`src/rtl/fp16_fma_issuer.sv`:
```
// Operand issuer and result collector for a fixed-latency FP16 FMA, with credit-based FIFO.
// Optional perf counters under FMA_ISSUER_PERF_EN.
module fp16_fma_issuer #(
   parameter int LATENCY = 4,
   parameter int DEPTH   = 8
) (
   input  logic        clk,
   input  logic        rst,
   input  logic        s_valid,
   output logic        s_ready,
   input  logic [15:0] s_a,
   input  logic [15:0] s_b,
   input  logic [15:0] s_c,
   output logic        fma_in_valid,
   output logic [15:0] fma_a,
   output logic [15:0] fma_b,
   output logic [15:0] fma_c,
   input  logic        fma_out_valid,
   input  logic [15:0] fma_out,
   output logic        m_valid,
   input  logic        m_ready,
   output logic [15:0] m_data,
   output logic        busy,
   output logic        err
`ifdef FMA_ISSUER_PERF_EN
   ,
   output logic [31:0] perf_issued,
   output logic [31:0] perf_stall
`endif
);

   localparam int AW = $clog2(DEPTH);
   localparam int CW = AW + 1;
   localparam int DW = $clog2(LATENCY + 1);

   localparam logic [1:0] ST_DRAIN = 2'd0;
   localparam logic [1:0] ST_IDLE  = 2'd1;
   localparam logic [1:0] ST_RUN   = 2'd2;

   logic [1:0]    state_q, state_d;
   logic [DW-1:0] drain_cnt_q, drain_cnt_d;
   logic [CW-1:0] inflight_q, inflight_d;
   logic [CW-1:0] count_q, count_d;
   logic [AW-1:0] wr_ptr_q, wr_ptr_d;
   logic [AW-1:0] rd_ptr_q, rd_ptr_d;
   logic          fiv_q, fiv_d;
   logic [15:0]   a_q, a_d, b_q, b_d, c_q, c_d;
   logic          err_q, err_d;
   logic [15:0]   mem [DEPTH];

   logic          drain, issue, ret, ret_ok, push, pop, full;
   logic [CW:0]   occ;

   assign drain   = (state_q == ST_DRAIN);
   assign occ     = {1'b0, inflight_q} + {1'b0, count_q};
   assign s_ready = !drain && (occ < (CW+1)'(DEPTH));
   assign issue   = s_valid && s_ready;
   assign m_valid = (count_q != '0);
   assign pop     = m_valid && m_ready;
   assign full    = (count_q == CW'(DEPTH));
   // Results emerging while draining are stale pipeline contents.
   assign ret     = fma_out_valid && !drain;
   assign ret_ok  = ret && (inflight_q != '0);
   assign push    = ret_ok && (!full || pop);
   assign busy    = (inflight_q != '0) || (count_q != '0);
   assign m_data  = m_valid ? mem[rd_ptr_q] : 16'h0000;

   assign fma_in_valid = fiv_q;
   assign fma_a        = a_q;
   assign fma_b        = b_q;
   assign fma_c        = c_q;
   assign err          = err_q;

   always_comb begin
      state_d     = state_q;
      drain_cnt_d = drain_cnt_q;
      unique case (state_q)
         ST_DRAIN: begin
            if (drain_cnt_q == '0) state_d = ST_IDLE;
            else drain_cnt_d = drain_cnt_q - DW'(1);
         end
         ST_IDLE: if (issue) state_d = ST_RUN;
         ST_RUN:  if (!busy) state_d = ST_IDLE;
         default: state_d = ST_DRAIN;
      endcase
   end

   always_comb begin
      inflight_d = inflight_q;
      if (issue && !ret_ok) inflight_d = inflight_q + CW'(1);
      else if (!issue && ret_ok) inflight_d = inflight_q - CW'(1);
      count_d = count_q;
      if (push && !pop) count_d = count_q + CW'(1);
      else if (!push && pop) count_d = count_q - CW'(1);
      wr_ptr_d = wr_ptr_q + AW'(push);
      rd_ptr_d = rd_ptr_q + AW'(pop);
      fiv_d    = issue;
      a_d      = issue ? s_a : a_q;
      b_d      = issue ? s_b : b_q;
      c_d      = issue ? s_c : c_q;
      err_d    = err_q | (ret && (inflight_q == '0)) | (ret_ok && !push);
   end

   always_ff @(posedge clk) begin
      if (rst) begin
         state_q     <= ST_DRAIN;
         drain_cnt_q <= DW'(LATENCY);
         inflight_q  <= '0;
         count_q     <= '0;
         wr_ptr_q    <= '0;
         rd_ptr_q    <= '0;
         fiv_q       <= 1'b0;
         a_q         <= '0;
         b_q         <= '0;
         c_q         <= '0;
         err_q       <= 1'b0;
      end else begin
         state_q     <= state_d;
         drain_cnt_q <= drain_cnt_d;
         inflight_q  <= inflight_d;
         count_q     <= count_d;
         wr_ptr_q    <= wr_ptr_d;
         rd_ptr_q    <= rd_ptr_d;
         fiv_q       <= fiv_d;
         a_q         <= a_d;
         b_q         <= b_d;
         c_q         <= c_d;
         err_q       <= err_d;
      end
   end

   always_ff @(posedge clk) begin
      if (push) mem[wr_ptr_q] <= fma_out;
   end

`ifdef FMA_ISSUER_PERF_EN
   logic [31:0] perf_issued_q, perf_issued_d;
   logic [31:0] perf_stall_q, perf_stall_d;

   always_comb begin
      perf_issued_d = perf_issued_q + 32'(issue);
      perf_stall_d  = perf_stall_q + 32'(s_valid && !s_ready && !drain);
   end

   always_ff @(posedge clk) begin
      if (rst) begin
         perf_issued_q <= '0;
         perf_stall_q  <= '0;
      end else begin
         perf_issued_q <= perf_issued_d;
         perf_stall_q  <= perf_stall_d;
      end
   end

   assign perf_issued = perf_issued_q;
   assign perf_stall  = perf_stall_q;
`endif

endmodule
```
`config.mk`:
```
export PLATFORM = asap7
export DESIGN_NAME = fp16_fma_issuer
export DESIGN_NICKNAME = d
export VERILOG_FILES = /design/src/rtl/fp16_fma_issuer.sv
export SDC_FILE = /design/constraint.sdc
export NUM_CORES = 1
export LEC_CHECK = 0
export ABC_CLOCK_PERIOD_IN_PS = 510
export BUFFER_PORTS_ARGS = -buffer_cell BUFx2_ASAP7_75t_R
export CORE_AREA = 1 1 18.1 18.3
export CORNER = TC
export CTS_CLUSTER_SIZE = 20
export DETAILED_ROUTE_END_ITERATION = 8
export DIE_AREA = 0 0 19.1 19.3
export HOLD_SLACK_MARGIN = 2.0
export PLACE_DENSITY = 0.67
export SYNTH_ARGS = -nofsm -noshare
export SYNTH_HDL_FRONTEND = slang
export SYNTH_SLANG_ARGS = --single-unit
```
`constraint.sdc`:
```
# times in ps, capacitances in fF
create_clock -name clk -period 510 [get_ports clk]
set_input_delay 51 -clock clk [delete_from_list [all_inputs] [get_ports clk]]
set_output_delay 51 -clock clk [all_outputs]
set_load 5 [all_outputs]
```
==> summary.txt, run 1 <==
GRT
  – M2 Use GR: 0.1974
  – Global-route wire length before repair: 4.104 mm
  – GRT Util Overall: 0.08642
  – GRT overflow: 0
  – Most Used Layer, Global Route: M2
  – Number of global-route vias before repair: 8454
  – M3 usage: 0.1754
  – Global Route M4 Usage: 0.02490
  – Largest net degree at the start of global routing: 87

Pwr
  – Switching part of the total power: 0.3626
  – Seq pwr share: 0.349
  – Worst vdd rail ir drop: 4.725 mV
  – Share of power burned in the clock network: 0.215
  – Static leakage: 138.4 nW
  – Switching power: 0.0006503 W
  – Pwr dens: 11790 nW/um^2
  – Int Pwr: 0.001143 W
  – Logic pwr share: 0.436

Layout
  – ANT cells: 0
  – Net count, final: 1273
  – Final core utilization: 0.5240
  – Layout cell share with drive strength beyond 1: 0.4321
  – Layout overhead on the synthesized area: 14.54%
  – Finished Layout Cells: 1341
  – Fillers: 1523

Clocking
  – CTS tree: built
  – CTS clk-pin slew, worst paths: 19 ps
  – Clock buffer count from CTS: 17
  – Clk buf depth: 2
  – H-tree depth: 4
  – Root buffer cell: BUFx4
  – PostCTS Resize Cnt: 0
  – Clk Latency, worst-skew pair: 89 ps
  – Clock sink count: 197

Timing
  – Unrepaired setup endpoints after global routing: no
  – Hold Vio Cnt, Final: 0
  – Worst-margin pin slew: 220.9 ps
  – Hold WS: 8.158 ps
  – Fmax: 2206 MHz
  – Final clock skew: 9.690 ps
  – Final min period: 453.3 ps
  – Period Utilization, post-route: 0.8889
  – Total negative slack: 0 ps
  – Final-report max-slew violation count: 0
  – Worst slew margin: 0.3096
  – Final setup vio count: 0

Detailed routing
  – DR WL/cell: 1.960 microns
  – Remaining DRCs: 0
  – Final ANT Viol Nets: 0
  – Routed vias/inst: 6.970
  – Drt total wl: 2.628 mm
  – M2 wire length: 1.069 mm
  – M4 wire len: 185 microns
  – Detailed Routing Iterations Pass 1: 3
  – M3 Wirelength: 1.271 mm
  – Vias: 9347
  – Initial DRC count: 223

Floorplanning
  – Die area: 368.6 sq um
  – Initial core utilization: 0.4575
  – Core area: 290.3 sq um
  – Boundary pin count: 138
  – Rows: 63
  – Die W: 19.10 microns
  – Die Y: 19.30 microns

Yosys
  – Post-Syn Nets: 1114
  – Mapped Cells: 1043
  – Synth area leaders: DFFHQNx1, NAND2x1, OA211x2
  – Yosys cell types: 35
  – Count leader, synth: NAND2x1
  – Post-synthesis sequential area ratio: 0.4326
  – Top cells by count, synth: NAND2x1, DFFHQNx1, INVx1, OA21x2, OA211x2
  – Post-Syn Area per Cell: 0.1273 sq um
  – Top_reg_cell synth: DFFHQNx1
  – Yosys warnings: 1
  – Seq cells post-synth: 197
  – Share of the synthesized area in the top cell type: 0.4326
  – Mapped Area: 132.8 sq um
  – Dominant cell type by area after synthesis: DFFHQNx1
  – Async SR Flop Fraction: 0

Worst setup path
  – WP data required: 459 ps
  – CP endpoint kind: output pin
  – Max Fanout on Critical Path: 32
  – Critical Path Source Type: register
  – WP data arrival: 402 ps
  – WS Path Type: register to output pin

Hold path
  – Hold Crit Class: primary input to register

Placed design
  – Number of port buffers: 137
  – HPWL Detailed: 1.594 mm
  – GPL Wtd Cong: 0.5452
  – Placed cells: 1243

Outcome
  – Outcome: finished, final reports clean

Flow run
  – Max_cap viols: 0
-- stage by stage --
stage | worst slack (ps) | total power (W) | area, sq um
floorplan | 117.2 | 0.001267 | 132.8
global placement | 103.4 | 0.001415 | 141.1
detailed placement | 94.89 | 0.001417 | 141.1
CTS | 51.16 | 0.001804 | 152.1
global route | 39.42 | 0.001848 | 152.1
finish | 56.66 | 0.001794 | 152.1
-- metal layers --
layer | vias to the layer above | share of wire
M6 | 0 | 0
M1 | 3792 | -
M7 | - | 0
M5 | 0 | 0.038
M4 | 121 | 0.070
M2 | 5018 | 0.41
M3 | 416 | 0.48
-- flip-flops by register name (all words and copies together), names as in the netlist --
name and flops:
count_q 4, drain_cnt_q 3, err 1, fma_a 16, fma_b 16, fma_c 16, fma_in_valid 1, inflight_q 4
mem 128, rd_ptr_q 3, state_q 2, wr_ptr_q 3
-- worst max-delay path, stage by stage (launching register included) --
cell      delay (ps)
DFFHQNx1          55
INVx1             82
OA211x2           86
OR3x1             30
AND3x1            24
BUFx2             32
-- area by class of cell --
cell class                      count  area [sq um]  area share
Multi-Input combinational cell    630         62.37      0.4101
Sequential cell                   197         57.47      0.3779
Timing Repair Buffer              220         16.46      0.1082
Inverter                          136         5.949     0.03911
Clock buffer                       23         4.841     0.03183
Tap cell                          126         3.674     0.02416
Clock inverter                      9         1.327    0.008723
-- layout by cell type (no fill, tap or decap), types with 4 or more instances in the layout --
cell type / netlist / final
BUFx10: 0 / 18
OA21x2: 133 / 133
AND3x1: 28 / 28
XNOR2x2: 4 / 4
AO21x1: 55 / 55
BUFx3: 9 / 14
OA211x2: 117 / 117
OR5x1: 8 / 8
AND2x2: 8 / 8
NOR2x1: 4 / 4
BUFx2: 62 / 204
OR2x2: 6 / 6
OR3x1: 38 / 38
NAND2x1: 201 / 201
INVx1: 136 / 136
DFFHQNx1: 197 / 196
-- cell families (layout without fill, tap and decap cells) --
group | after synthesis | after routing | synth area share
and+or+nand+nor | 307 | 307 | 0.2084
xor gates and xnor gates | 4 | 4 | 0.004831
DFF | 197 | 197 | 0.4326
buffers and inverters | 216 | 388 | 0.09772
AOI/OAI and AO/OA | 317 | 317 | 0.2534
adders and majority gates | 2 | 2 | 0.003074
-- power groups by stage --
| stage | Clock, W | Sequential [W] | Combinational (W) |
|---|---|---|---|
| 2_1_floorplan | 0 | 0.000638 | 0.000629 |
| 3_3_place_gp | 0 | 0.000642 | 0.000773 |
| 3_5_place_dp | 0 | 0.000642 | 0.000775 |
| 4_1_cts | 0.000391 | 0.000626 | 0.000786 |
| 5_1_grt | 0.000403 | 0.000629 | 0.000816 |
| 6_report | 0.000386 | 0.000626 | 0.000782 |
-- final timing paths --
path	start	end	cells past startpoint	slack (ps)
setup / recovery	rd_ptr_q[1]$_SDFF_PP0_	m_data[13]	5	57
hold / removal	fma_out_valid	err$_SDFF_PP0_	4	8
setup reg to reg	inflight_q[2]$_SDFFE_PP0P_	count_q[3]$_SDFFE_PP0P_	10	89
hold reg to reg	err$_SDFF_PP0_	err$_SDFF_PP0_	1	53
-- repair_timing --
action / CTS / global route
hold buffers: 66 / 0
setup buffers: 0 / 0
hold endpoints to repair: 179 / 0
No activity file was read; power rests on OpenSTA's default activity.
==> inputs of run 2 (changes only) <==
--- a/config.mk
+++ b/config.mk
@@ -9,11 +9,13 @@
 export BUFFER_PORTS_ARGS = -buffer_cell BUFx2_ASAP7_75t_R
 export CORE_AREA = 1 1 18.1 18.3
 export CORNER = TC
+export CTS_BUF_LIST = BUFx8_ASAP7_75t_R
 export CTS_CLUSTER_SIZE = 20
 export DETAILED_ROUTE_END_ITERATION = 8
 export DIE_AREA = 0 0 19.1 19.3
 export HOLD_SLACK_MARGIN = 2.0
 export PLACE_DENSITY = 0.67
+export SETUP_SLACK_MARGIN = 20.0
 export SYNTH_ARGS = -nofsm -noshare
 export SYNTH_HDL_FRONTEND = slang
 export SYNTH_SLANG_ARGS = --single-unit
==> summary.txt, run 2 (synthesis results as in run 1) <==
Outcome
  – Outcome: finished, final reports clean

Worst setup path
  – CP endpoint kind: output pin
  – WS Path Type: register to output pin
  – Max Fanout on Critical Path: 32
  – WP data required: 459 ps
  – WP data arrival: 379 ps
  – Critical Path Source Type: register

Detailed routing
  – Final ANT Viol Nets: 0
  – Routed vias/inst: 7.074
  – Remaining DRCs: 0
  – Vias: 9027
  – M2 wire length: 1.062 mm
  – DR WL/cell: 2.029 microns
  – M3 Wirelength: 1.215 mm
  – M4 wire len: 178 microns
  – Drt total wl: 2.589 mm
  – Detailed Routing Iterations Pass 1: 3
  – Initial DRC count: 187

Clocking
  – Post-CTS Setup Bufs: 0
  – Clk Latency, worst-skew pair: 67 ps
  – CTS tree: built
  – CTS clk-pin slew, worst paths: 21 ps
  – PostCTS Resize Cnt: 0
  – Clock buffer count from CTS: 17
  – H-tree depth: 4
  – Clk buf depth: 2
  – Root buffer cell: BUFx8
  – Clock sink count: 197

Timing
  – Total negative slack: 0 ps
  – Period Utilization, post-route: 0.8432
  – Hold Vio Cnt, Final: 0
  – Unrepaired setup endpoints after global routing: no
  – Final-report max-slew violation count: 0
  – Fmax: 2325 MHz
  – Final clock skew: 7.440 ps
  – Worst-margin pin slew: 218.2 ps
  – Worst slew margin: 0.3181
  – Final setup vio count: 0
  – Final min period: 430.0 ps

Pwr
  – Logic pwr share: 0.454
  – Pwr dens: 11660 nW/um^2
  – Switching power: 0.0006420 W
  – Int Pwr: 0.001060 W
  – Worst vdd rail ir drop: 3.918 mV
  – Switching part of the total power: 0.3771
  – Seq pwr share: 0.367
  – Static leakage: 131.3 nW
  – Share of power burned in the clock network: 0.180

Layout
  – Layout overhead on the synthesized area: 9.947%
  – Largest register by flop count: mem
  – Register Area: 57.47 sq um
  – Max FFs per register: 128
  – Layout cell share with drive strength beyond 1: 0.3991
  – Leading cell type in the layout, fill and taps excluded: NAND2x1
  – Post-Layout Inst Area: 146.0 sq um
  – Fillers: 1526
  – Multi-input gate area: 62.37 sq um
  – Net count, final: 1208
  – ANT cells: 0
  – Most frequent cells in the layout: NAND2x1, DFFHQNx1, BUFx2, INVx1, OA21x2

Placed design
  – HPWL Detailed: 1.594 mm
  – Number of port buffers: 137
  – GPL Wtd Cong: 0.5452
  – DP Area: 141.1 sq um

Hold path
  – Hold Crit Class: primary input to register

GRT
  – Number of global-route vias before repair: 8115
  – GRT overflow: 0
  – Largest net degree at the start of global routing: 87
  – Global-route wire length before repair: 4.011 mm
  – GRT Util Overall: 0.08483

Flow run
  – Max_cap viols: 0

Floorplanning
  – Die W: 19.10 microns
  – Rows: 63
  – Die Y: 19.30 microns
  – Boundary pin count: 138
  – Initial core utilization: 0.4575
  – Core area: 290.3 sq um
  – Die area: 368.6 sq um
==> run 2: final cells by class <==
class / count / share of cell area
multi-input cells: 630 / 0.4272
flip-flops and latches: 197 / 0.3936
repair buffers: 155 / 0.08029
inverters: 136 / 0.04074
well taps: 126 / 0.02516
clock buffers: 18 / 0.02157
clock inverters: 14 / 0.01138
==> run 2: repair_timing <==
action / CTS / global route
endpoints found under the setup margin: 0 / 0
hold endpoints to repair: 2 / 0
hold buffers: 1 / 0
==> run 2: power groups by stage <==
stage / registers (W) / clock network [W] / logic [W]
floorplan: 0.000638 / 0 / 0.000629
global placement: 0.000642 / 0 / 0.000773
CTS: 0.000625 / 0.000310 / 0.000778
finish: 0.000624 / 0.000306 / 0.000773
detailed placement: 0.000642 / 0 / 0.000775
global route: 0.000628 / 0.000322 / 0.000807
==> run 2: worst paths after layout <==
path / from / end / slack [ps] / cells after the start
max: rd_ptr_q[1]$_SDFF_PP0_ / m_data[12] / 80 / 5
min reg2reg: err$_SDFF_PP0_ / err$_SDFF_PP0_ / 53 / 1
min: s_c[13] / fma_c[13]$_SDFFE_PP0P_ / 13 / 2
max reg2reg: inflight_q[2]$_SDFFE_PP0P_ / count_q[3]$_SDFFE_PP0P_ / 89 / 10
==> run 2: through the flow <==
| stage | hold WS (ps) | power, W | util | setup WS [ps] | std cells |
|---|---|---|---|---|---|
| floorplan | 51.83 | 0.001267 | - | 117.2 | 1043 |
| global placement | 53.56 | 0.001415 | 0.4862 | 103.4 | 1243 |
| detailed placement | 53.77 | 0.001417 | 0.4862 | 94.89 | 1243 |
| CTS | 10.53 | 0.001712 | 0.5030 | 74.61 | 1276 |
| global route | 9.956 | 0.001757 | 0.5030 | 63.32 | 1276 |
| finish | 13.43 | 0.001702 | 0.5030 | 79.96 | 1276 |
==> run 2: per-layer routing <==
metal  track usage  vias to the layer above  share of wire
M7               0                        -              0
M6               0                        0              0
M5         0.02845                        0          0.051
M4         0.02586                      121          0.069
M3          0.1658                      400           0.47
M2          0.1946                     4844           0.41
M1               -                     3662              -
==> run 2: critical path, cell delays in order (launching register included) <==
cell	delay, ps
DFFHQNx1	56
INVx1	82
OA211x2	86
OR3x1	30
AND3x1	23
BUFx2	31
==> inputs of run 3 (changes only) <==
--- a/config.mk
+++ b/config.mk
@@ -5,14 +5,15 @@
 export SDC_FILE = /design/constraint.sdc
 export NUM_CORES = 1
 export LEC_CHECK = 0
-export ABC_CLOCK_PERIOD_IN_PS = 510
+export ABC_AREA = 1
+export ABC_CLOCK_PERIOD_IN_PS = 435
 export BUFFER_PORTS_ARGS = -buffer_cell BUFx2_ASAP7_75t_R
-export CORE_AREA = 1 1 18.1 18.3
+export CORE_AREA = 1 1 18.2 18.4
 export CORNER = TC
 export CTS_BUF_LIST = BUFx8_ASAP7_75t_R
 export CTS_CLUSTER_SIZE = 20
 export DETAILED_ROUTE_END_ITERATION = 8
-export DIE_AREA = 0 0 19.1 19.3
+export DIE_AREA = 0 0 19.2 19.4
 export HOLD_SLACK_MARGIN = 2.0
 export PLACE_DENSITY = 0.67
 export SETUP_SLACK_MARGIN = 20.0
==> constraint.sdc (replaced) <==
# times in ps, capacitances in fF
create_clock -name clk -period 435 [get_ports clk]
set_input_delay 43.5 -clock clk [delete_from_list [all_inputs] [get_ports clk]]
set_output_delay 43.5 -clock clk [all_outputs]
set_load 5 [all_outputs]
==> summary.txt, run 3 <==
Clocking
  – PostCTS Resize Cnt: 0
  – Clk buf depth: 2
  – Clk Latency, worst-skew pair: 66 ps
  – H-tree depth: 4
  – Clock sink count: 197
  – Hold Buf Count CTS: 0
  – Post-CTS Setup Bufs: 0
  – CTS clk-pin slew, worst paths: 23 ps
  – Clock buffer count from CTS: 17
  – Root buffer cell: BUFx8
  – CTS tree: built

Layout
  – Post-Layout Inst Area: 148.5 sq um
  – Net count, final: 1224
  – Layout overhead on the synthesized area: 11.26%
  – Layout cell share with drive strength beyond 1: 0.3671
  – Fillers: 1540
  – Max FFs per register: 128
  – ANT cells: 0
  – Largest register by flop count: mem
  – Multi-input gate area: 65.38 sq um
  – Register Area: 57.46 sq um
  – Most frequent cells in the layout: AO21x1, OA21x2, DFFHQNx1, NAND2x1, BUFx2

Worst setup path
  – WS Path Type: register to output pin
  – Slowest cell on crit path: DFFHQNx2
  – WP data required: 392 ps
  – Critical Path Source Type: register
  – CP peak stage delay: 64 ps
  – CP most frequent cell: AO21x1
  – Worst R2R Start: state_q[0]$_SDFFE_PP0P_
  – Crit-path cells: BUFx3, AO21x1, AO21x1, AO21x1, AOI21x1, BUFx2
  – WP data arrival: 377 ps
  – Max Fanout on Critical Path: 66
  – Reg2Reg Setup Slack: 58 ps
  – Reg2reg path depth: 13
  – Reg2reg end: count_q[3]$_SDFFE_PP0P_
  – CP endpoint kind: output pin

Placed design
  – GPL Wtd Cong: 0.5528
  – HPWL Detailed: 1.802 mm
  – Setup WS pre-CTS: 54.75 ps
  – Number of port buffers: 137
  – DP Area: 143.7 sq um

Detailed routing
  – Final ANT Viol Nets: 0
  – Vias: 9274
  – Remaining DRCs: 0
  – Detailed Routing Iterations Pass 1: 4
  – Drt total wl: 2.767 mm
  – Initial DRC count: 167
  – DR WL/cell: 2.138 microns
  – Routed vias/inst: 7.167

Timing
  – Final clock skew: 5.292 ps
  – Unrepaired setup endpoints after global routing: no
  – Setup ws final: 14.11 ps
  – Final setup vio count: 0
  – Hold Vio Cnt, Final: 0
  – Total negative slack: 0 ps
  – Period Utilization, post-route: 0.9676
  – Fmax: 2376 MHz
  – Worst-margin pin slew: 220.7 ps
  – Final-report max-slew violation count: 0
  – Worst slew margin: 0.3104
  – Final min period: 420.9 ps

Yosys
  – Post-synthesis sequential area ratio: 0.4303
  – Mapped Area: 133.5 sq um
  – Yosys cell types: 30
  – Post-Syn Nets: 1117
  – Top_reg_cell synth: DFFHQNx1
  – Yosys warnings: 1
  – Seq cells post-synth: 197
  – Dominant cell type by area after synthesis: DFFHQNx1
  – Synth area leaders: DFFHQNx1, OA21x2, AO21x1
  – Post-Syn Area per Cell: 0.1276 sq um
  – Mapped Cells: 1046
  – Top cells by count, synth: AO21x1, OA21x2, DFFHQNx1, NAND2x1, INVx1
  – Async SR Flop Fraction: 0
  – Share of the synthesized area in the top cell type: 0.4303

Hold path
  – Min-Delay Endpoint: mem[1][7]$_DFFE_PP_
  – Hold Crit Class: primary input to register
  – WHS Path Cells: 2
  – Hold Crit Start: fma_out[7]

Floorplanning
  – Rows: 64
  – Core area: 296.7 sq um
  – Initial core utilization: 0.4499
  – Die area: 372.5 sq um
  – Die W: 19.20 microns
  – Die Y: 19.40 microns
  – Boundary pin count: 138

GRT
  – Global-route wire length before repair: 4.370 mm
  – Largest net degree at the start of global routing: 67
  – Number of global-route vias before repair: 8538
  – GRT overflow: 0
  – GRT Util Overall: 0.09038

Pwr
  – Pwr dens: 13940 nW/um^2
  – Worst vdd rail ir drop: 3.749 mV
  – Static leakage: 145.2 nW

Flow run
  – Max_cap viols: 0

Outcome
  – Outcome: finished, final reports clean
-- run 3: logic make-up (layout without fill, tap and decap cells) --
logic type | Yosys count | in the layout | synth area share
flops | 197 | 197 | 0.4303
compound gates | 438 | 438 | 0.3188
fa+ha+maj | 2 | 2 | 0.003058
xor+xnor | 3 | 3 | 0.003604
simple gates | 231 | 231 | 0.1638
buf+inv | 175 | 295 | 0.08048
-- run 3: through the flow --
step                hold slack (ps)    util  total power (W)  cells
floorplan                     54.34       -         0.001544   1046
global placement              63.30  0.4841         0.001720   1262
detailed placement            63.12  0.4841         0.001724   1262
CTS                           6.675  0.5006         0.002083   1294
global route                  5.286  0.5006         0.002136   1294
finish                        8.284  0.5006         0.002070   1294
-- run 3: per-layer routing --
metal / track usage / wire length (microns)
M2: 0.2145 / 1137
M5: 0.02683 / 95
M3: 0.1783 / 1323
M7: 0 / 0
M4: 0.02093 / 212
M6: 0 / 0
-- run 3: final cells by class --
type | instances | share of cell area
Sequential cell | 197 | 0.3868
Clock buffer | 20 | 0.02356
Tap cell | 128 | 0.02513
Inverter | 96 | 0.02896
Timing Repair Buffer | 167 | 0.08608
Multi-Input combinational cell | 674 | 0.4401
Clock inverter | 12 | 0.009325
-- run 3: worst max-delay path: cells and delay by family, from the launching register on --
| family | cells | cell delay [ps] |
|---|---|---|
| buffers and inverters | 2 | 93 |
| AOI/OAI and AO/OA | 4 | 112 |
| DFF | 1 | 64 |
-- run 3: worst max path at each step --
stage                     depth (start not counted)                 endpoint                  startpoint  slack (ps)
after floorplan                                  13  count_q[3]$_SDFFE_PP0P_     count_q[1]$_SDFFE_PP0P_          25
after global placement                           13  count_q[3]$_SDFFE_PP0P_  inflight_q[3]$_SDFFE_PP0P_          59
after detailed placement                         13  count_q[3]$_SDFFE_PP0P_  inflight_q[3]$_SDFFE_PP0P_          55
final                                             6               m_data[13]      rd_ptr_q[0]$_SDFF_PP0_          14
after CTS                                         6               m_data[13]      rd_ptr_q[0]$_SDFF_PP0_          39
after global routing                              6               m_data[11]      rd_ptr_q[0]$_SDFF_PP0_          22
-- run 3: power breakdown --
group	switching (W)	internal, W	total (W)
registers	0.0000549	0.000721	0.000776
logic	0.000535	0.000385	0.000921
clock network	0.000202	0.000171	0.000374
total	0.000792	0.00128	0.00207
